Note: the PDK is modified. The flow below ran on IHP SG13G2 with a modified .lib file, in which the cells' delays, pin capacitances and power were randomly rescaled. The results are therefore not those of the original IHP SG13G2. The other PDK files (.lef, .gds, wire RC) are unchanged.

**config.mk**
```make
export PLATFORM = ihp-sg13g2
export DESIGN_NAME = stopwatch_ctrl
export DESIGN_NICKNAME = d
export VERILOG_FILES = /design/src/rtl/stopwatch_ctrl.sv
export SDC_FILE = /design/constraint.sdc
export NUM_CORES = 1
export LEC_CHECK = 0
export ABC_CLOCK_PERIOD_IN_PS = 2200
export CAP_MARGIN = 20
export CORE_ASPECT_RATIO = 1.25
export CORE_UTILIZATION = 45
export DETAILED_ROUTE_END_ITERATION = 7
export DONT_BUFFER_PORTS = 1
export GPL_TIMING_DRIVEN = 1
export LIB_FILES = /design/modified/sg13g2_stdcell_typ_1p20V_25C.lib
export PLACE_DENSITY = 0.64
export SYNTH_ARGS = -nofsm -noshare
export SYNTH_HDL_FRONTEND = slang
export SYNTH_SLANG_ARGS = --single-unit
```
**constraint.sdc**
```tcl
create_clock -name i_rtcclk -period 2.2 [get_ports i_rtcclk]
set_input_delay 0.44 -clock i_rtcclk [delete_from_list [all_inputs] [get_ports i_rtcclk]]
set_output_delay 0.44 -clock i_rtcclk [all_outputs]
set_load 0.01 [all_outputs]
```
**src/rtl/stopwatch_ctrl.sv**
```systemverilog
// Control FSM for the 6-digit BCD stopwatch: turns start/stop and lap/reset button levels
// into counter init/enable/latch controls, selects live or lap display, counts laps.
module stopwatch_ctrl #(
    parameter logic [23:0] MAX_COUNT = 24'h995999,
    parameter int unsigned LAP_MAX   = 9
) (
    input  logic        i_rtcclk,
    input  logic        i_reset_n,
    input  logic        i_tick,
    input  logic        i_btn_startstop,
    input  logic        i_btn_lapreset,
    input  logic [23:0] i_count,
    output logic        o_countinit,
    output logic        o_countenb,
    output logic        o_latchcount,
    output logic [23:0] o_display,
    output logic [3:0]  o_lap_cnt,
    output logic [1:0]  o_state,
    output logic        o_ovf
);

    localparam int unsigned CW = 24;
    localparam int unsigned LW = 4;

    typedef enum logic [1:0] {
        S_IDLE = 2'b00,
        S_RUN  = 2'b01,
        S_STOP = 2'b10,
        S_LAP  = 2'b11
    } state_t;

    state_t         state_q, state_d;
    logic           ss_q, lr_q;
    logic [CW-1:0]  lap_q, lap_d;
    logic [LW-1:0]  lapcnt_q, lapcnt_d;
    logic           ovf_q, ovf_d;
    logic           init_q, init_d;
    logic           latch_q, latch_d;

    logic ss_ev, lr_ev, at_max, counting;

    assign ss_ev    = i_btn_startstop & ~ss_q;
    assign lr_ev    = i_btn_lapreset & ~lr_q;
    assign at_max   = (i_count == MAX_COUNT);
    assign counting = (state_q == S_RUN) || (state_q == S_LAP);

    // Next-state and register-update logic; start/stop has priority over lap/reset
    always_comb begin
        state_d  = state_q;
        lap_d    = lap_q;
        lapcnt_d = lapcnt_q;
        ovf_d    = ovf_q;
        init_d   = 1'b0;
        case (state_q)
            S_IDLE: begin
                if (ss_ev) state_d = S_RUN;
            end
            S_RUN: begin
                if (at_max && i_tick) begin
                    state_d = S_STOP;
                    ovf_d   = 1'b1;
                end else if (ss_ev) begin
                    state_d = S_STOP;
                end else if (lr_ev) begin
                    state_d = S_LAP;
                    lap_d   = i_count;
                    if (lapcnt_q < LW'(LAP_MAX)) lapcnt_d = lapcnt_q + LW'(1);
                end
            end
            S_LAP: begin
                if (at_max && i_tick) begin
                    state_d = S_STOP;
                    ovf_d   = 1'b1;
                end else if (ss_ev) begin
                    state_d = S_STOP;
                end else if (lr_ev) begin
                    state_d = S_RUN;
                end
            end
            S_STOP: begin
                if (ss_ev) begin
                    if (!ovf_q) state_d = S_RUN;
                end else if (lr_ev) begin
                    state_d  = S_IDLE;
                    init_d   = 1'b1;
                    lapcnt_d = '0;
                    ovf_d    = 1'b0;
                end
            end
            default: state_d = S_IDLE;
        endcase
        latch_d = (state_d != S_LAP);
    end

    always_ff @(posedge i_rtcclk) begin
        if (!i_reset_n) begin
            state_q  <= S_IDLE;
            ss_q     <= 1'b0;
            lr_q     <= 1'b0;
            lap_q    <= '0;
            lapcnt_q <= '0;
            ovf_q    <= 1'b0;
            init_q   <= 1'b0;
            latch_q  <= 1'b1;
        end else begin
            state_q  <= state_d;
            ss_q     <= i_btn_startstop;
            lr_q     <= i_btn_lapreset;
            lap_q    <= lap_d;
            lapcnt_q <= lapcnt_d;
            ovf_q    <= ovf_d;
            init_q   <= init_d;
            latch_q  <= latch_d;
        end
    end

    // Enable is suppressed at full scale so the counter never wraps
    assign o_countenb   = i_tick & counting & ~at_max;
    assign o_countinit  = init_q;
    assign o_latchcount = latch_q;
    assign o_display    = (state_q == S_LAP) ? lap_q : i_count;
    assign o_lap_cnt    = lapcnt_q;
    assign o_state      = state_q;
    assign o_ovf        = ovf_q;

endmodule

```
**ihp-sg13g2_excerpts/config.mk**
```make
# Excerpt of ihp-sg13g2/config.mk
# The design's config.mk overrides what is set with ?=.
export DONT_USE_CELLS += \
sg13g2_lgcp_1 \
sg13g2_sighold \
sg13g2_slgcp_1 \
sg13g2_dfrbp_2
export IO_PLACER_V ?= Metal2
export IO_PLACER_H ?= Metal3
export MIN_ROUTING_LAYER    ?= Metal2
export MAX_ROUTING_LAYER    ?= Metal5
```
**ihp-sg13g2_excerpts/tech.lef**
```lef
# Excerpt of ihp-sg13g2/lef/sg13g2_tech.lef
LAYER Metal1
  TYPE ROUTING ;
  DIRECTION HORIZONTAL ;
  PITCH 0.42 ;
  WIDTH 0.16 ;
END Metal1
LAYER Metal2
  TYPE ROUTING ;
  DIRECTION VERTICAL ;
  PITCH 0.48 ;
  WIDTH 0.20 ;
END Metal2
LAYER Metal3
  TYPE ROUTING ;
  DIRECTION HORIZONTAL ;
  PITCH 0.42 ;
  WIDTH 0.20 ;
END Metal3
LAYER Metal4
  TYPE ROUTING ;
  DIRECTION VERTICAL ;
  PITCH 0.48 ;
  WIDTH 0.20 ;
END Metal4
LAYER Metal5
  TYPE ROUTING ;
  DIRECTION HORIZONTAL ;
  PITCH 0.42 ;
  WIDTH 0.20 ;
END Metal5
# Excerpt of ihp-sg13g2/lef/sg13g2_stdcell.lef
SITE CoreSite
  CLASS CORE ;
  SIZE 0.48 BY 3.78 ;
END CoreSite
```
**ihp-sg13g2_excerpts/setRC.tcl**
```tcl
# Excerpt of ihp-sg13g2/setRC.tcl
# Resistance in kohm and capacitance in pF, per um of wire. Final timing uses extracted values instead.
set_layer_rc -layer Metal2 -resistance 2.53519E-03 -capacitance 1.69121E-04
set_layer_rc -layer Metal3 -resistance 1.54329E-03 -capacitance 1.82832E-04
set_layer_rc -layer Metal4 -resistance 6.31424E-04 -capacitance 1.66454E-04
set_layer_rc -layer Metal5 -resistance 6.84051E-04 -capacitance 8.57431E-05
set_wire_rc -signal -resistance 2.07259E-03 -capacitance 1.73072E-04
set_wire_rc -clock -resistance 2.48603E-03 -capacitance 1.44812E-04
```
**ihp-sg13g2_excerpts/modified/cells.lib**
```liberty
/* modified .lib: these are not the original PDK's values */
/* An excerpt, not the whole library; the values are the modified ones that the flow read. It holds,
   for a selection of cell families, the type with the most instances after synthesis of run 1. It
   also covers part of the worst setup path after layout of run 1. Delay tables are given for some
   arcs of that path, cut to the rows and columns near its slews and loads. Where several tables fit
   an arc's edges, the slowest sets its delay; tables that set no delay on this path are left out.
   The other tables are samples, cut to their first index points. Other cells, attributes and tables
   are omitted. */
/* /design/modified/sg13g2_stdcell_typ_1p20V_25C.lib (modified) */
library (sg13g2_stdcell_typ_1p20V_25C) {
  delay_model : table_lookup;
  capacitive_load_unit (1,pf);
  leakage_power_unit : "1pW";
  time_unit : "1ns";
  voltage_unit : "1V";
  input_threshold_pct_fall : 50;
  input_threshold_pct_rise : 50;
  nom_voltage : 1.2;
  output_threshold_pct_fall : 50;
  output_threshold_pct_rise : 50;
  slew_lower_threshold_pct_fall : 20;
  slew_lower_threshold_pct_rise : 20;
  slew_upper_threshold_pct_fall : 80;
  slew_upper_threshold_pct_rise : 80;
  power_lut_template (POWER_7x7ds1) {
    variable_1 : input_transition_time;
    variable_2 : total_output_net_capacitance;
  }
  lu_table_template (TIMING_DELAY_7x7ds1) {
    variable_1 : input_net_transition;
    variable_2 : total_output_net_capacitance;
  }
  power_lut_template (passive_POWER_7x1ds1) {
    variable_1 : input_transition_time;
  }
  cell (sg13g2_a21oi_1) {
    area : 9.072;
    cell_leakage_power : 84.713;
    pin (Y) {
      direction : "output";
      function : "!((A1*A2)+B1)";
      max_capacitance : 0.3;
      timing () {
        related_pin : "A1";
        timing_sense : negative_unate;
        timing_type : combinational;
        cell_rise (TIMING_DELAY_7x7ds1) {
          index_1 ("0.0186, 0.0966");
          index_2 ("0.001, 0.0234, 0.039");
          values ( \
            "0.0487866, 0.185851, 0.279485", \
            "0.0755537, 0.219608, 0.313684" \
          );
        }
      }
    }
    pin (A1) {
      direction : "input";
      capacitance : 0.00325503;
    }
    pin (A2) {
      direction : "input";
      capacitance : 0.00329345;
    }
    pin (B1) {
      direction : "input";
      capacitance : 0.00310855;
    }
  }
  cell (sg13g2_and2_1) {
    area : 9.072;
    cell_leakage_power : 121.097;
    pin (X) {
      direction : "output";
      function : "(A*B)";
      max_capacitance : 0.3;
      timing () {
        related_pin : "A";
        timing_sense : positive_unate;
        timing_type : combinational;
        cell_rise (TIMING_DELAY_7x7ds1) {
          index_1 ("0.0186, 0.0966, 0.174");
          index_2 ("0.001, 0.0234");
          values ( \
            "0.0875127, 0.178308", \
            "0.130003, 0.222083", \
            "0.157887, 0.251057" \
          );
        }
      }
    }
    pin (A) {
      direction : "input";
      capacitance : 0.0022883;
    }
    pin (B) {
      direction : "input";
      capacitance : 0.00228251;
    }
  }
  cell (sg13g2_buf_1) {
    area : 7.2576;
    cell_leakage_power : 76.1187;
    pin (X) {
      direction : "output";
      function : "A";
      max_capacitance : 0.3;
      timing () {
        related_pin : "A";
        timing_sense : positive_unate;
        timing_type : combinational;
        cell_rise (TIMING_DELAY_7x7ds1) {
          index_1 ("0.0186, 0.0966");
          index_2 ("0.039, 0.0648");
          values ( \
            "0.165247, 0.240052", \
            "0.20059, 0.275278" \
          );
        }
        cell_fall (TIMING_DELAY_7x7ds1) {
          index_1 ("0.174, 0.3294, 0.6408");
          index_2 ("0.0234, 0.039, 0.0648, 0.108");
          values ( \
            "0.170003, 0.206463, 0.26636, 0.366149", \
            "0.202373, 0.238734, 0.298697, 0.39852", \
            "0.246763, 0.283161, 0.342982, 0.442456" \
          );
        }
      }
    }
    pin (A) {
      direction : "input";
      capacitance : 0.0026708;
    }
  }
  cell (sg13g2_dfrbpq_1) {
    area : 48.9888;
    cell_leakage_power : 530.937;
    pin (Q) {
      direction : "output";
      function : "IQ";
      max_capacitance : 0.3;
      timing () {
        related_pin : "CLK";
        timing_sense : non_unate;
        timing_type : rising_edge;
        cell_rise (TIMING_DELAY_7x7ds1) {
          index_1 ("0.0186, 0.0966");
          index_2 ("0.001, 0.0234");
          values ( \
            "0.24072, 0.341196", \
            "0.29858, 0.399941" \
          );
        }
      }
    }
    pin (CLK) {
      direction : "input";
      capacitance : 0.00265889;
      internal_power () {
        rise_power (passive_POWER_7x1ds1) {
          index_1 ("0.0186, 0.0966");
          values ( \
            "0.00706995, 0.00682272" \
          );
        }
      }
    }
    pin (D) {
      direction : "input";
      capacitance : 0.00136284;
    }
    pin (RESET_B) {
      direction : "input";
      capacitance : 0.00488319;
    }
    ff (IQ,IQN) {
      clear : "RESET_B'";
      clocked_on : "CLK";
      next_state : "D";
    }
  }
  cell (sg13g2_inv_1) {
    area : 5.4432;
    cell_leakage_power : 45.9923;
    pin (Y) {
      direction : "output";
      function : "!(A)";
      max_capacitance : 0.3;
      timing () {
        related_pin : "A";
        timing_sense : negative_unate;
        timing_type : combinational;
        cell_rise (TIMING_DELAY_7x7ds1) {
          index_1 ("0.0186, 0.0966, 0.174");
          index_2 ("0.001, 0.0234");
          values ( \
            "0.0213873, 0.0882928", \
            "0.0414267, 0.132474", \
            "0.0514377, 0.167471" \
          );
        }
      }
    }
    pin (A) {
      direction : "input";
      capacitance : 0.00232263;
    }
  }
  cell (sg13g2_mux2_1) {
    area : 18.144;
    cell_leakage_power : 179.827;
    pin (X) {
      direction : "output";
      function : "(!S*A0)+(S*A1)";
      max_capacitance : 0.3;
      timing () {
        related_pin : "S";
        timing_sense : negative_unate;
        timing_type : combinational;
        when : "(A0 * !A1)";
        cell_rise (TIMING_DELAY_7x7ds1) {
          index_1 ("0.174, 0.3294");
          index_2 ("0.001, 0.0234");
          values ( \
            "0.230619, 0.324894", \
            "0.270596, 0.364959" \
          );
        }
      }
      internal_power () {
        related_pin : "S";
        rise_power (POWER_7x7ds1) {
          index_1 ("0.0186, 0.0966");
          index_2 ("0.001, 0.0234, 0.039");
          values ( \
            "0.0061722, 0.00643101, 0.00644971", \
            "0.00611009, 0.00635578, 0.00639549" \
          );
        }
      }
    }
    pin (A0) {
      direction : "input";
      capacitance : 0.00278055;
    }
    pin (A1) {
      direction : "input";
      capacitance : 0.00288461;
    }
    pin (S) {
      direction : "input";
      capacitance : 0.00505031;
    }
  }
  cell (sg13g2_nand2_1) {
    area : 7.2576;
    cell_leakage_power : 51.1847;
    pin (Y) {
      direction : "output";
      function : "!(A*B)";
      max_capacitance : 0.3;
      timing () {
        related_pin : "A";
        timing_sense : negative_unate;
        timing_type : combinational;
        cell_fall (TIMING_DELAY_7x7ds1) {
          index_1 ("0.174, 0.3294");
          index_2 ("0.001, 0.0234");
          values ( \
            "0.0993168, 0.303809", \
            "0.125834, 0.388304" \
          );
        }
      }
    }
    pin (A) {
      direction : "input";
      capacitance : 0.0031168;
    }
    pin (B) {
      direction : "input";
      capacitance : 0.00321637;
    }
  }
  cell (sg13g2_nor2b_1) {
    area : 9.072;
    cell_leakage_power : 123.745;
    pin (Y) {
      direction : "output";
      function : "!(A+!B_N)";
      max_capacitance : 0.3;
      timing () {
        related_pin : "A";
        timing_sense : negative_unate;
        timing_type : combinational;
        cell_rise (TIMING_DELAY_7x7ds1) {
          index_1 ("0.0186, 0.0966");
          index_2 ("0.001, 0.0234, 0.039");
          values ( \
            "0.0395606, 0.188259, 0.289247", \
            "0.0652446, 0.227763, 0.32888" \
          );
        }
      }
    }
    pin (A) {
      direction : "input";
      capacitance : 0.00236802;
    }
    pin (B_N) {
      direction : "input";
      capacitance : 0.0018354;
    }
  }
  cell (sg13g2_o21ai_1) {
    area : 9.072;
    cell_leakage_power : 86.1152;
    pin (Y) {
      direction : "output";
      function : "!((A1+A2)*B1)";
      max_capacitance : 0.3;
      timing () {
        related_pin : "A1";
        timing_sense : negative_unate;
        timing_type : combinational;
        cell_rise (TIMING_DELAY_7x7ds1) {
          index_1 ("0.0186, 0.0966");
          index_2 ("0.001, 0.0234, 0.039");
          values ( \
            "0.106946, 0.357803, 0.529574", \
            "0.152557, 0.409651, 0.581875" \
          );
        }
      }
      internal_power () {
        related_pin : "B1";
        rise_power (POWER_7x7ds1) {
          index_1 ("0.0186, 0.0966, 0.174");
          index_2 ("0.001, 0.0234, 0.039");
          values ( \
            "0.00113925, 0.00148473, 0.0014796", \
            "0.00103608, 0.00132595, 0.00135217", \
            "0.00113583, 0.00122864, 0.00132037" \
          );
        }
      }
    }
    pin (A1) {
      direction : "input";
      capacitance : 0.00296696;
    }
    pin (A2) {
      direction : "input";
      capacitance : 0.00293973;
    }
    pin (B1) {
      direction : "input";
      capacitance : 0.00282447;
    }
  }
  cell (sg13g2_or2_1) {
    area : 9.072;
    cell_leakage_power : 55.1496;
    pin (X) {
      direction : "output";
      function : "(A+B)";
      max_capacitance : 0.3;
      timing () {
        related_pin : "A";
        timing_sense : positive_unate;
        timing_type : combinational;
        cell_rise (TIMING_DELAY_7x7ds1) {
          index_1 ("0.0186, 0.0966");
          index_2 ("0.001, 0.0234");
          values ( \
            "0.081168, 0.176171", \
            "0.134684, 0.23044" \
          );
        }
      }
    }
    pin (A) {
      direction : "input";
      capacitance : 0.00234531;
    }
    pin (B) {
      direction : "input";
      capacitance : 0.00218226;
    }
  }
  cell (sg13g2_tiehi) {
    area : 7.2576;
    cell_leakage_power : 54.5821;
    pin (L_HI) {
      direction : "output";
      function : "1";
    }
  }
  cell (sg13g2_xnor2_1) {
    area : 14.5152;
    cell_leakage_power : 149.971;
    pin (Y) {
      direction : "output";
      function : "!(A^B)";
      max_capacitance : 0.3;
      timing () {
        related_pin : "A";
        timing_sense : non_unate;
        timing_type : combinational;
        cell_rise (TIMING_DELAY_7x7ds1) {
          index_1 ("0.0186, 0.0966");
          index_2 ("0.001, 0.0234");
          values ( \
            "0.0663632, 0.227426", \
            "0.0999641, 0.266671" \
          );
        }
      }
    }
    pin (A) {
      direction : "input";
      capacitance : 0.00556557;
    }
    pin (B) {
      direction : "input";
      capacitance : 0.00503743;
    }
  }
}
```
(results with the modified .lib)
==> After elaboration in Yosys (flattened, before gate mapping) <==
Index checks and enable logic that the tools add are counted.
{ "op_classes": {"reduce_logical": 10, "n_bitwise": 11, "n_addsub": 1, "magnitude_cmp": 1, "eq_ne": 12, "mux": 24} }
{ "op_table": {"columns": ["op", "count"], "rows": [
  ["$eq A24 B24 Y1 const B", 1],
  ["$mux W24", 1],
  ["$mux W4", 6],
  ["$mux W2", 10],
  ["$ne A2 B2 Y1 const B", 6],
  ["$pmux W2 S4", 1],
  ["$pmux W4 S2", 1],
  ["$reduce_and A4 Y1", 2],
  ["$not A1 Y1", 7],
  ["$reduce_and A7 Y1", 1],
  ["$add A4 B1 Y4 const B", 1],
  ["$and A1 B1 Y1", 4],
  ["$eq A2 B2 Y1 const B", 2],
  ["$lt A4 B4 Y1 const B", 1],
  ["$mux W1", 4],
  ["$ne A2 B1 Y1 const B", 2],
  ["$reduce_bool A2 Y1", 2],
  ["$reduce_or A3 Y1", 1],
  ["$eq A2 B1 Y1 const B", 1],
  ["$logic_not A2 Y1", 1],
  ["$pmux W1 S2", 1],
  ["$reduce_or A2 Y1", 1],
  ["$logic_and A1 B1 Y1", 1],
  ["$logic_or A1 B1 Y1", 1]
]} }
{ "word_totals": {"reg_bits": 35, "word_cells": 67, "output_inout_bits": 34, "inputBits": 29} }

==> Logic depth before layout (Yosys ltp) <==
Gate-level depths: netlist of run 1.
{ "depth": {"ltp_word": 7, "depth_mapped": 8, "ltp_nobuf": 6} }

==> Least setup slack after synthesis of run 1 <==
OpenSTA, ideal clock, no wires.
{ "synth_timing": {"path_kind": "in2reg", "startpoint": "in i_count[13]", "endpoint": "reg lap_q[10]", "t_required_ps": 1985, "setup_ps": 215, "n_path_buf": 2, "path_stages": 8, "t_arrival_ps": 1594, "path_slack_ps": 391, "cell_sequence": "or2_1 > nor4_2 > and4_2 > nand3b_1 > buf_8 > buf_8 > nand3_1 > o21ai_1"} }
{ "synth_via": {"elab_chain_len": 4} }
{ "synth_rtl": {"columns": ["element", "line", "source"], "rows": [
  ["from (decl)", "12", "input logic [23:0] i_count,"],
  ["$eq A24 B24 Y1", "44", "assign at_max = (i_count == MAX_COUNT);"],
  ["$logic_and A1 B1 Y1", "59", "if (at_max && i_tick) begin"],
  ["$not A1 Y1 (no source line)", null, null],
  ["$reduce_and A4 Y1 (no source line)", null, null],
  ["to (signal assigned)", "109", "lap_q <= lap_d;"],
  ["to (decl)", "34", "logic [CW-1:0] lap_q, lap_d;"]
]} }
No other way between the ends.
A chain may end at the register's enable or synchronous reset.

==> Final worst setup path of run 1 <==
{ "layout_timing": {"startpoint": "reg state_q[0] (netlist: o_state[0])", "endpoint": "out o_display[18]"} }
{ "layout_via": {"elab_chain_len": 2} }
{ "layout_rtl": {"columns": ["element", "line", "source"], "rows": [
  ["from (decl)", "32", "state_t state_q, state_d;"],
  ["from (signal assigned)", "106", "state_q <= state_d;"],
  ["$eq A2 B2 Y1", "121", "assign o_display = (state_q == S_LAP) ? lap_q : i_count;"],
  ["$mux W24", "121", null],
  ["to (decl)", "16", "output logic [23:0] o_display,"]
]} }
No other way between the ends.

==> The excerpt's cells in the synthesized netlist of run 1 <==
{ "synth_cell_usage": {"columns": ["cell_type", "count", "total_area_um2"], "rows": [
  ["o21ai_1", 36, 326.6],
  ["dfrbpq_1", 35, 1714.6],
  ["nand2_1", 34, 246.8],
  ["mux2_1", 24, 435.5],
  ["a21oi_1", 7, 63.5],
  ["nor2b_1", 7, 63.5],
  ["buf_1", 7, 50.8],
  ["and2_1", 6, 54.4],
  ["inv_1", 4, 21.8],
  ["or2_1", 2, 18.1],
  ["xnor2_1", 1, 14.5],
  ["tiehi", 1, 7.3],
  ["types not in the excerpt (14)", 69, 763.8],
  ["total", 233, 3781.1]
]} }

==> Slew, load and delay along the final worst setup path of run 1 <==
Extracted parasitics: loads include the wires, and delays are computed at the effective capacitance, not at the whole load.
{ "layout_path_start": {"path_kind": "reg2out", "launch_clk_at_ns": 0.2366} }
{ "layout_path_arcs": {"columns": ["cell_type", "arc", "edges", "input_wire_delay_ns", "input_slew_ns", "load_cap_pF", "cell_delay_ns", "out_arrival_ns"], "rows": [
  ["dfrbpq_1", "CLK to Q", "rise to rise", 0.0000, 0.0417, 0.0055, 0.2780, 0.5147],
  ["buf_1", "A to X", "rise to rise", 0.0000, 0.0511, 0.0432, 0.1919, 0.7066],
  ["nand2_1", "A to Y", "rise to fall", 0.0002, 0.1884, 0.0136, 0.2195, 0.9263],
  ["buf_1", "A to X", "fall to fall", 0.0002, 0.1748, 0.0593, 0.2530, 1.1795],
  ["mux2_1", "S to X", "fall to rise", 0.0009, 0.1954, 0.0156, 0.2975, 1.4779]
]} }
{ "layout_capture": {"t_arrival_ns": 1.4781, "t_required_ns": 1.7600, "path_slack_ns": 0.2819} }

(results with the modified .lib)
==> results of run 1 <==
-- state kept, by name, indices dropped and copies added, names as in the netlist --
| name | count |
|---|---|
| o_ovf | 1 |
| ss_q | 1 |
| o_latchcount | 1 |
| lap_q | 24 |
| o_countinit | 1 |
| lr_q | 1 |
| o_state | 2 |
| o_lap_cnt | 4 |
-- synthesized netlist by cell type (2+ instances only) --
library cell / count / area, um2
nor2_1: 4 / 29.0
nor2b_1: 7 / 63.5
dfrbpq_1: 35 / 1710
nor3_1: 2 / 18.1
a21oi_1: 7 / 63.5
buf_8: 4 / 94.3
nand4_1: 2 / 21.8
a22oi_1: 2 / 21.7
inv_1: 4 / 21.8
and2_1: 6 / 54.4
nand2b_1: 13 / 118
buf_2: 3 / 27.2
a21o_1: 2 / 25.4
buf_1: 7 / 50.8
or2_1: 2 / 18.1
o21ai_1: 36 / 327
and3_1: 2 / 25.4
nand3_1: 27 / 245
nor4_2: 3 / 65.3
buf_4: 3 / 43.5
nand2_1: 34 / 247
mux2_1: 24 / 435
-- worst max-delay path: stages, from the launching register on --
cell	delay (ns)
dfrbpq_1	0.28
buf_1	0.19
nand2_1	0.22
buf_1	0.25
mux2_1	0.30
-- per-stage QoR --
step | utilization (%) | cell area (um2) | cells
4_1_cts | 51.8 | 4150 | 281
3_3_place_gp | 49.7 | 3980 | 267
2_1_floorplan | - | 4030 | 267
3_5_place_dp | 49.7 | 3980 | 267
6_report | 51.8 | 4150 | 281
5_1_grt | 51.8 | 4150 | 281
-- cell families after synthesis --
family / share of synthesized area (%)
compound gates: 11.6
xor+xnor: 0.384
simple gates: 24.7
mux: 11.5
buf+inv: 6.29
other cells: 0.192
flops: 45.3
-- per-layer routing --
metal | wire, um | vias to the layer above | track usage (%) | share of wire [%]
Metal4 | 136 | 0 | 0 | 1.9
Metal1 | - | 890 | - | -
Metal3 | 2950 | 30 | 8.96 | 42
Metal2 | 3890 | 720 | 16.6 | 56
Metal5 | 0 | - | 0 | 0
-- where the power goes --
group,switching (W),internal (W)
registers,0.00000520,0.000559
clock network,0.000153,0.000136
logic,0.0000500,0.0000270
-- cell usage in the layout, fill, tap and decap left out, drive strengths merged, types with 3 or more instances in the layout --
cell type / synthesis / final
dfrbpq: 35 / 35
nor2: 4 / 4
nor4: 3 / 3
tiehi: 1 / 35
and2: 6 / 6
nand2b: 13 / 13
a21oi: 7 / 7
mux2: 24 / 24
buf: 17 / 31
nand3: 27 / 27
o21ai: 36 / 36
nand2: 34 / 34
nor2b: 7 / 7
inv: 4 / 4
-- worst paths after layout --
path	from	to	slack, ns	depth (start not counted)
max	o_state[0]	o_display[18]	0.28	4
min	i_reset_n	o_ovf	0.32	1
max reg2reg	o_state[1]	lap_q[19]	0.45	5
min reg2reg	lap_q[14]	lap_q[14]	0.47	2
-- layout make-up --
type	instances	area, um2
fill	489	3870
timing repair buffer	17	172
tie	35	254
multi-input combinational	176	1820
inverter	4	21.8
clock buffer	14	167
sequential	35	1710
==> results.json, run 1 <==
{
  "grt_max_degree": 64,
  "avgSynthCellArea_um2": 16.2,
  "rsz0062_at_grt": "false",
  "hold-worst-slack_ns": 0.319,
  "ir_drop_uv": 1260,
  "ys_ff_latch": 35,
  "core_um2": 8020,
  "h-tree-depth": 3,
  "drcViolationCount": 0,
  "cp_data_arrival_time_ns": 1.48,
  "synth.distinct_cells": 26,
  "grt_first_pass_wirelength_mm": 10.7,
  "ys_warn_count": 1,
  "cp.required_ns": 1.76,
  "tns_ns": 0,
  "finalCriticalPeriod_ns": 1.92,
  "cts_made_buffers": 9,
  "ioPinCount": 63,
  "clkTransAtPathRegs_ns": 0.04,
  "antenna_found_initial": 0,
  "rows": 26,
  "drtAntennaViolNets": 0,
  "critical_path.max_fanout": 8,
  "drv_slew": 0,
  "finalSetupViolations": 0,
  "clock_skew_ns": 0.00359,
  "numPortBuffers": 0,
  "routabilityCongestion": 0.499,
  "cts-root-buf": "buf_4",
  "area_delta_synth_final_pct": 9.79,
  "drv_cap": 0,
  "cts_buffer_depth": 2,
  "grt_pass1_vias": 1601,
  "setup_ws_ns": 0.282,
  "antenna_cells": 0,
  "postCtsHoldBufs": 0,
  "cts.sinks": 35,
  "die_h_um": 137,
  "die_w_um": 117,
  "fanout_violations": 0,
  "grt.total_usage_pct": 6.14,
  "start_kind": "flop",
  "worstSkewPairLatency_ns": 0.24,
  "cts_setup_buffers": 0,
  "p_leak_nw": 232,
  "finalNetCount": 307,
  "drive_gt1_share_pct": 6.41,
  "power.density_nw_per_um2": 224,
  "routedWlPerCell_um": 24.8,
  "post-route-period-util_pct": 87.2,
  "post-place-ws_ns": 0.127,
  "seq_area_frac_synth_pct": 45.3,
  "via_per_inst": 5.84,
  "dp_hpwl_mm": 5.44,
  "routed_wirelength_mm": 6.98,
  "synthCells": 233,
  "worst_pin_slew_ns": 0.318,
  "cts_resized": 0,
  "num_vias": 1640,
  "fmax_ghz": 0.521,
  "overflow": 0,
  "first_pass_iters": 4,
  "crit_path_end_kind": "output pin",
  "tapCellCount": 0,
  "hold_viol_final": 0,
  "syn_area_um2": 3780,
  "min_path_type": "in2reg",
  "worstSetupPathType": "reg2out",
  "dieArea_um2": 16100,
  "maxSlewHeadroom_pct": 87.3,
  "total_power_w": 0.000931,
  "drt-initial-drc-count": 80,
  "cts_tree": "built",
  "synth_ff_type": "dfrbpq_1",
  "start_util_pct": 47.1,
  "status": "finished clean"
}
Note: power is estimated with default switching activity, not from simulation.
==> run 2: changes to the inputs <==
CTS_BUF_LIST = sg13g2_buf_4 sg13g2_buf_8 sg13g2_buf_16   (was default)
(results with the modified .lib)
==> run 2 against run 1 <==
Compared with the run above:
- wire length hardly changed
- clock skew hardly changed
- cell count did not move
- fmax grew 0.46%
- global-route usage unchanged
- critical path depth is the same
- clock power shrank 5%
- first-iteration DRC count up 13%
- sequential power about the same
- critical path type unchanged
- largest cell class unchanged
- largest power group unchanged
==> results.json, run 2 (synthesized netlist as in run 1, its figures left out) <==
{
  "final_area_um2": 4140,
  "worstSkewPairLatency_ns": 0.24,
  "crit_path_end_kind": "output pin",
  "ir_drop_uv": 1440,
  "routed_wirelength_mm": 6.98,
  "grt_util_metal2_pct": 16.6,
  "postCtsHoldBufs": 0,
  "mostFrequentLayoutCell": "o21ai_1",
  "maxSlewHeadroom_pct": 87.4,
  "place_area_um2": 3980,
  "cts_buffer_depth": 2,
  "die_h_um": 137,
  "r2r_end": "lap_q[19]",
  "setup_ws_ns": 0.291,
  "die_w_um": 117,
  "grt_pass1_vias": 1601,
  "cp.required_ns": 1.76,
  "via_per_inst": 5.84,
  "drt-initial-drc-count": 90,
  "total_power_w": 0.000917,
  "fmax_ghz": 0.524,
  "cts.sinks": 35,
  "busiest_layer": "Metal2",
  "cts_resized": 0,
  "drcViolationCount": 0,
  "internal_power_w": 0.000710,
  "cp-endpoint": "o_display[18]",
  "cts-root-buf": "buf_4",
  "numPortBuffers": 0,
  "hold_viol_final": 0,
  "min_path_type": "in2reg",
  "dieArea_um2": 16100,
  "p_switching_w": 0.000207,
  "routabilityCongestion": 0.499,
  "finalSetupViolations": 0,
  "routedWlPerCell_um": 24.8,
  "worstSetupStartpoint": "o_state[0]",
  "status": "finished clean",
  "power.share.clock_pct": 30.0,
  "p_seq_share_pct": 61.6,
  "worst_pin_slew_ns": 0.316,
  "post-place-ws_ns": 0.127,
  "cpPeakStageDelay_ns": 0.30,
  "p_leak_nw": 232,
  "path_common_cell": "buf_1",
  "tns_ns": 0,
  "grt_max_degree": 64,
  "cts_made_buffers": 9,
  "clkTransAtPathRegs_ns": 0.04,
  "dp_hpwl_mm": 5.44,
  "drv_slew": 0,
  "power.density_nw_per_um2": 221,
  "start_util_pct": 47.1,
  "num_vias": 1641,
  "drv_cap": 0,
  "critical_path.max_fanout": 8,
  "cts_tree": "built",
  "antenna_cells": 0,
  "antenna_found_initial": 0,
  "cts_setup_buffers": 0,
  "h-tree-depth": 3,
  "overflow": 0,
  "crit_chain": "buf_1, nand2_1, buf_1, mux2_1",
  "ioPinCount": 63,
  "largest_reg_flops": 24,
  "worst_r2r_path_depth": 5,
  "grt_util_metal3_pct": 8.96,
  "fillers": 489,
  "post-route-period-util_pct": 86.8,
  "start_kind": "flop",
  "layout_common_cells": "36 x o21ai_1, 35 x dfrbpq_1, 35 x tiehi",
  "finalCriticalPeriod_ns": 1.91,
  "tapCellCount": 0,
  "worstSetupPathType": "reg2out",
  "grt_use_metal4_pct": 0,
  "cp_data_arrival_time_ns": 1.47,
  "grt_first_pass_wirelength_mm": 10.7,
  "slowest_stage": "mux2_1",
  "regMostFlops": "lap_q",
  "rsz0062_at_grt": "false",
  "area_delta_synth_final_pct": 9.55,
  "first_pass_iters": 4,
  "rows": 26,
  "timing.rr.start": "o_state[1]",
  "combPwrFrac_pct": 8.4,
  "grt.total_usage_pct": 6.14,
  "clock_skew_ns": 0.00322,
  "drive_gt1_share_pct": 6.41,
  "drtAntennaViolNets": 0,
  "fanout_violations": 0,
  "fin_util_pct": 51.7,
  "finalNetCount": 307,
  "core_um2": 8020,
  "swShare_pct": 22.5,
  "rrSetupSlack_ns": 0.45
}
==> run 2: cell types whose count changed in the layout (fill, tap and decap cells not counted), sizes merged <==
cell,change
buf,-5
inv,+5
==> run 2: cell type report <==
class                           count  area [um2]  area share, %
Sequential cell                    35        1710           41.4
Multi-Input combinational cell    176        1820           44.0
Clock buffer                        9         131           3.15
Timing Repair Buffer               17         172           4.16
Tie cell                           35         254           6.13
Clock inverter                      5        27.2          0.657
Inverter                            4        21.8          0.526
==> run 2: how the worst min path moves through the flow <==
stage                               start        end  cells past startpoint
final                           i_reset_n      o_ovf                      1
after global routing      i_btn_startstop       ss_q                      1
after CTS                  i_btn_lapreset       lr_q                      1
after detailed placement        lap_q[17]  lap_q[17]                      2
after global placement          lap_q[12]  lap_q[12]                      2
after floorplan                  lap_q[0]   lap_q[0]                      2
==> run 2: critical path: cells and delay by family, from the launching register on <==
| family | cells | cell delay, ns |
|---|---|---|
| DFF | 1 | 0.28 |
| and+or+nand+nor | 1 | 0.21 |
| buffers and inverters | 2 | 0.44 |
| muxes | 1 | 0.30 |
==> run 2: per-layer routing <==
layer   vias to the layer above  wire length [um]
Metal5                        -                 0
Metal2                      723              3870
Metal1                      890                 -
Metal4                        0               157
Metal3                       28              2950
==> run 2: power groups by stage <==
stage          clock network, W   logic, W  registers [W]
3_3_place_gp                  0  0.0000769       0.000571
2_1_floorplan                 0  0.0000728       0.000570
5_1_grt                0.000318  0.0000873       0.000565
3_5_place_dp                  0  0.0000772       0.000572
6_report               0.000275  0.0000771       0.000565
4_1_cts                0.000290  0.0000775       0.000564
==> run 2: through the flow <==
step,hold WS (ns),cells
global route,0.292,281
floorplan,0.431,267
finish,0.319,281
global placement,0.449,267
detailed placement,0.456,267
CTS,0.310,281
==> run 3: changes to the inputs <==
ABC_CLOCK_PERIOD_IN_PS = 1580   (was 2200)
PLACE_DENSITY = 0.67   (was 0.64)
SETUP_SLACK_MARGIN = 0.02   (was default)
clock period = 1.58 ns   (was 2.2 ns; I/O delays follow)
(results with the modified .lib)
==> run 3 against run 2 <==
Compared with the run above:
- the flow now finishes with violations (negative setup slack)
- setup slack got worse by 0.31 ns
- cell count up 7.1%
- combinational power grew 60%
- die area stayed put
- first-iteration DRC count fell by 17%
- non-clock buffer count up 20
- cell area up 6.4%
- total power rose by 41%
- sequential power grew 39%
- global-route usage grew 0.36 points
- clock-buffer cell count unchanged
- clock power increased by 40%
==> results.json, run 3 (synthesized netlist as in run 1, its figures left out) <==
{
  "ioPinCount": 63,
  "drtAntennaViolNets": 0,
  "post-place-ws_ns": -0.281,
  "grt_max_degree": 64,
  "cts_made_buffers": 9,
  "ir_drop_uv": 1840,
  "worstSetupPathType": "in2reg",
  "finalSetupViolations": 2,
  "cp.required_ns": 1.58,
  "routedWlPerCell_um": 24.0,
  "finalCriticalPeriod_ns": 1.59,
  "crit_path_end_kind": "flop",
  "combPwrFrac_pct": 9.5,
  "antenna_found_initial": 0,
  "status": "finished, violations left",
  "setup_ws_ns": -0.0143,
  "dieArea_um2": 16100,
  "min_path_type": "in2reg",
  "fanout_violations": 0,
  "power.share.clock_pct": 29.7,
  "seqCellArea_um2": 1720,
  "cts.sinks": 35,
  "maxSlewHeadroom_pct": 91.5,
  "worst_pin_slew_ns": 0.214,
  "layout_common_cells": "36 x o21ai_1, 35 x tiehi, 34 x nand2_1",
  "drv_cap": 0,
  "overflow": 0,
  "worst_hold_path.num_cells": 1,
  "swShare_pct": 22.8,
  "internal_power_w": 0.00100,
  "critical_path.max_fanout": 7,
  "drive_gt1_share_pct": 9.97,
  "h-tree-depth": 3,
  "cpPeakStageDelay_ns": 0.32,
  "worst_r2r_path_depth": 7,
  "p_seq_share_pct": 60.8,
  "area_delta_synth_final_pct": 16.6,
  "hold-worst-slack_ns": 0.183,
  "drv_slew": 0,
  "cts_tree": "built",
  "rsz0062_at_grt": "true",
  "routabilityCongestion": 0.500,
  "grt_pass1_vias": 1733,
  "cp_data_arrival_time_ns": 1.60,
  "cts_buffer_depth": 2,
  "fmax_ghz": 0.627,
  "die_h_um": 137,
  "power.density_nw_per_um2": 294,
  "multiInputGateArea_um2": 1830,
  "slowest_stage": "and4_2",
  "num_vias": 1701,
  "via_per_inst": 5.65,
  "total_power_w": 0.00130,
  "crit_chain": "nand2b_1, nor4_2, and4_2, nand3b_1, buf_4, buf_8, nand3_1, o21ai_1",
  "tapCellCount": 0,
  "die_w_um": 117,
  "grt_first_pass_wirelength_mm": 11.4,
  "drt-initial-drc-count": 75,
  "start_kind": "input port",
  "hold_viol_final": 0,
  "finalNetCount": 327,
  "post-route-period-util_pct": 101,
  "first_pass_iters": 4,
  "clock_skew_ns": 0.00416,
  "core_um2": 8020,
  "cts-root-buf": "buf_4",
  "mostFrequentLayoutCell": "o21ai_1",
  "drcViolationCount": 0,
  "dp_hpwl_mm": 5.57,
  "fillers": 462,
  "numPortBuffers": 0,
  "largest_reg_flops": 24,
  "routed_wirelength_mm": 7.21,
  "clkTransAtPathRegs_ns": 0.04,
  "violations": "negative setup slack",
  "regMostFlops": "lap_q",
  "p_leak_nw": 222,
  "rows": 26,
  "worstSkewPairLatency_ns": 0.25,
  "p_switching_w": 0.000295,
  "grt.total_usage_pct": 6.51,
  "start_util_pct": 47.1,
  "antenna_cells": 0
}
==> run 3: cell types whose count changed in the layout (fill, tap and decap cells not counted), sizes merged <==
cell	delta
buf	+20
==> run 3: layout make-up <==
class / count / share of cell area, %
clock buffer: 9 / 2.96
clock inverter: 5 / 0.617
inverter: 4 / 0.494
multi-input combinational: 176 / 41.5
sequential: 35 / 39.0
tie: 35 / 5.76
timing repair buffer: 37 / 9.71
==> run 3: power by group through the flow <==
stage	Sequential, W	Combinational [W]	Clock [W]
global placement	0.000796	0.000115	0
CTS	0.000787	0.000119	0.000400
floorplan	0.000794	0.000102	0
finish	0.000787	0.000123	0.000385
global route	0.000787	0.000138	0.000446
detailed placement	0.000796	0.000115	0
==> run 3: per-stage QoR <==
stage	instance area (um2)	util, %	setup TNS [ns]	instances
2_1_floorplan	4030	-	-1.65	267
3_3_place_gp	4110	51.2	-4.20	281
3_5_place_dp	4110	51.2	-5.96	281
4_1_cts	4330	54.0	-0.0120	299
5_1_grt	4410	55.0	-1.52	301
6_report	4410	55.0	-0.0143	301
==> run 3: timing repair <==
action                     in CTS  in global routing
pin swaps                       3                  4
resized for setup               9                  6
hold endpoints to repair        0                  0
setup buffers                   4                  2
setup endpoints to repair      32                 45
cloned                          0                  0
hold buffers                    0                  0
==> run 3: worst max-delay path: cells and delay by family <==
family / cells / cell delay, ns
AO/OA/AOI/OAI: 1 / 0.12
buffers and inverters: 2 / 0.26
AND/OR/NAND/NOR: 5 / 0.91
==> run 3: path summary, 6_finish.rpt <==
kind                                       from      endpoint  slack, ns
worst min-delay path            i_btn_startstop          ss_q       0.18
worst min register to register        lap_q[14]     lap_q[14]       0.48
worst max-delay path                 i_count[6]     lap_q[23]      -0.01
worst max register to register             ss_q  o_lap_cnt[0]       0.06
==> run 3: per-layer routing <==
| layer | vias to the layer above | routed length (um) | part of all wire (%) | GRT usage [%] |
|---|---|---|---|---|
| Metal4 | 0 | 68 | 0.94 | 0 |
| Metal5 | - | 0 | 0 | 0 |
| Metal3 | 17 | 2910 | 40 | 9.09 |
| Metal2 | 751 | 4240 | 59 | 18.1 |
| Metal1 | 933 | - | - | - |
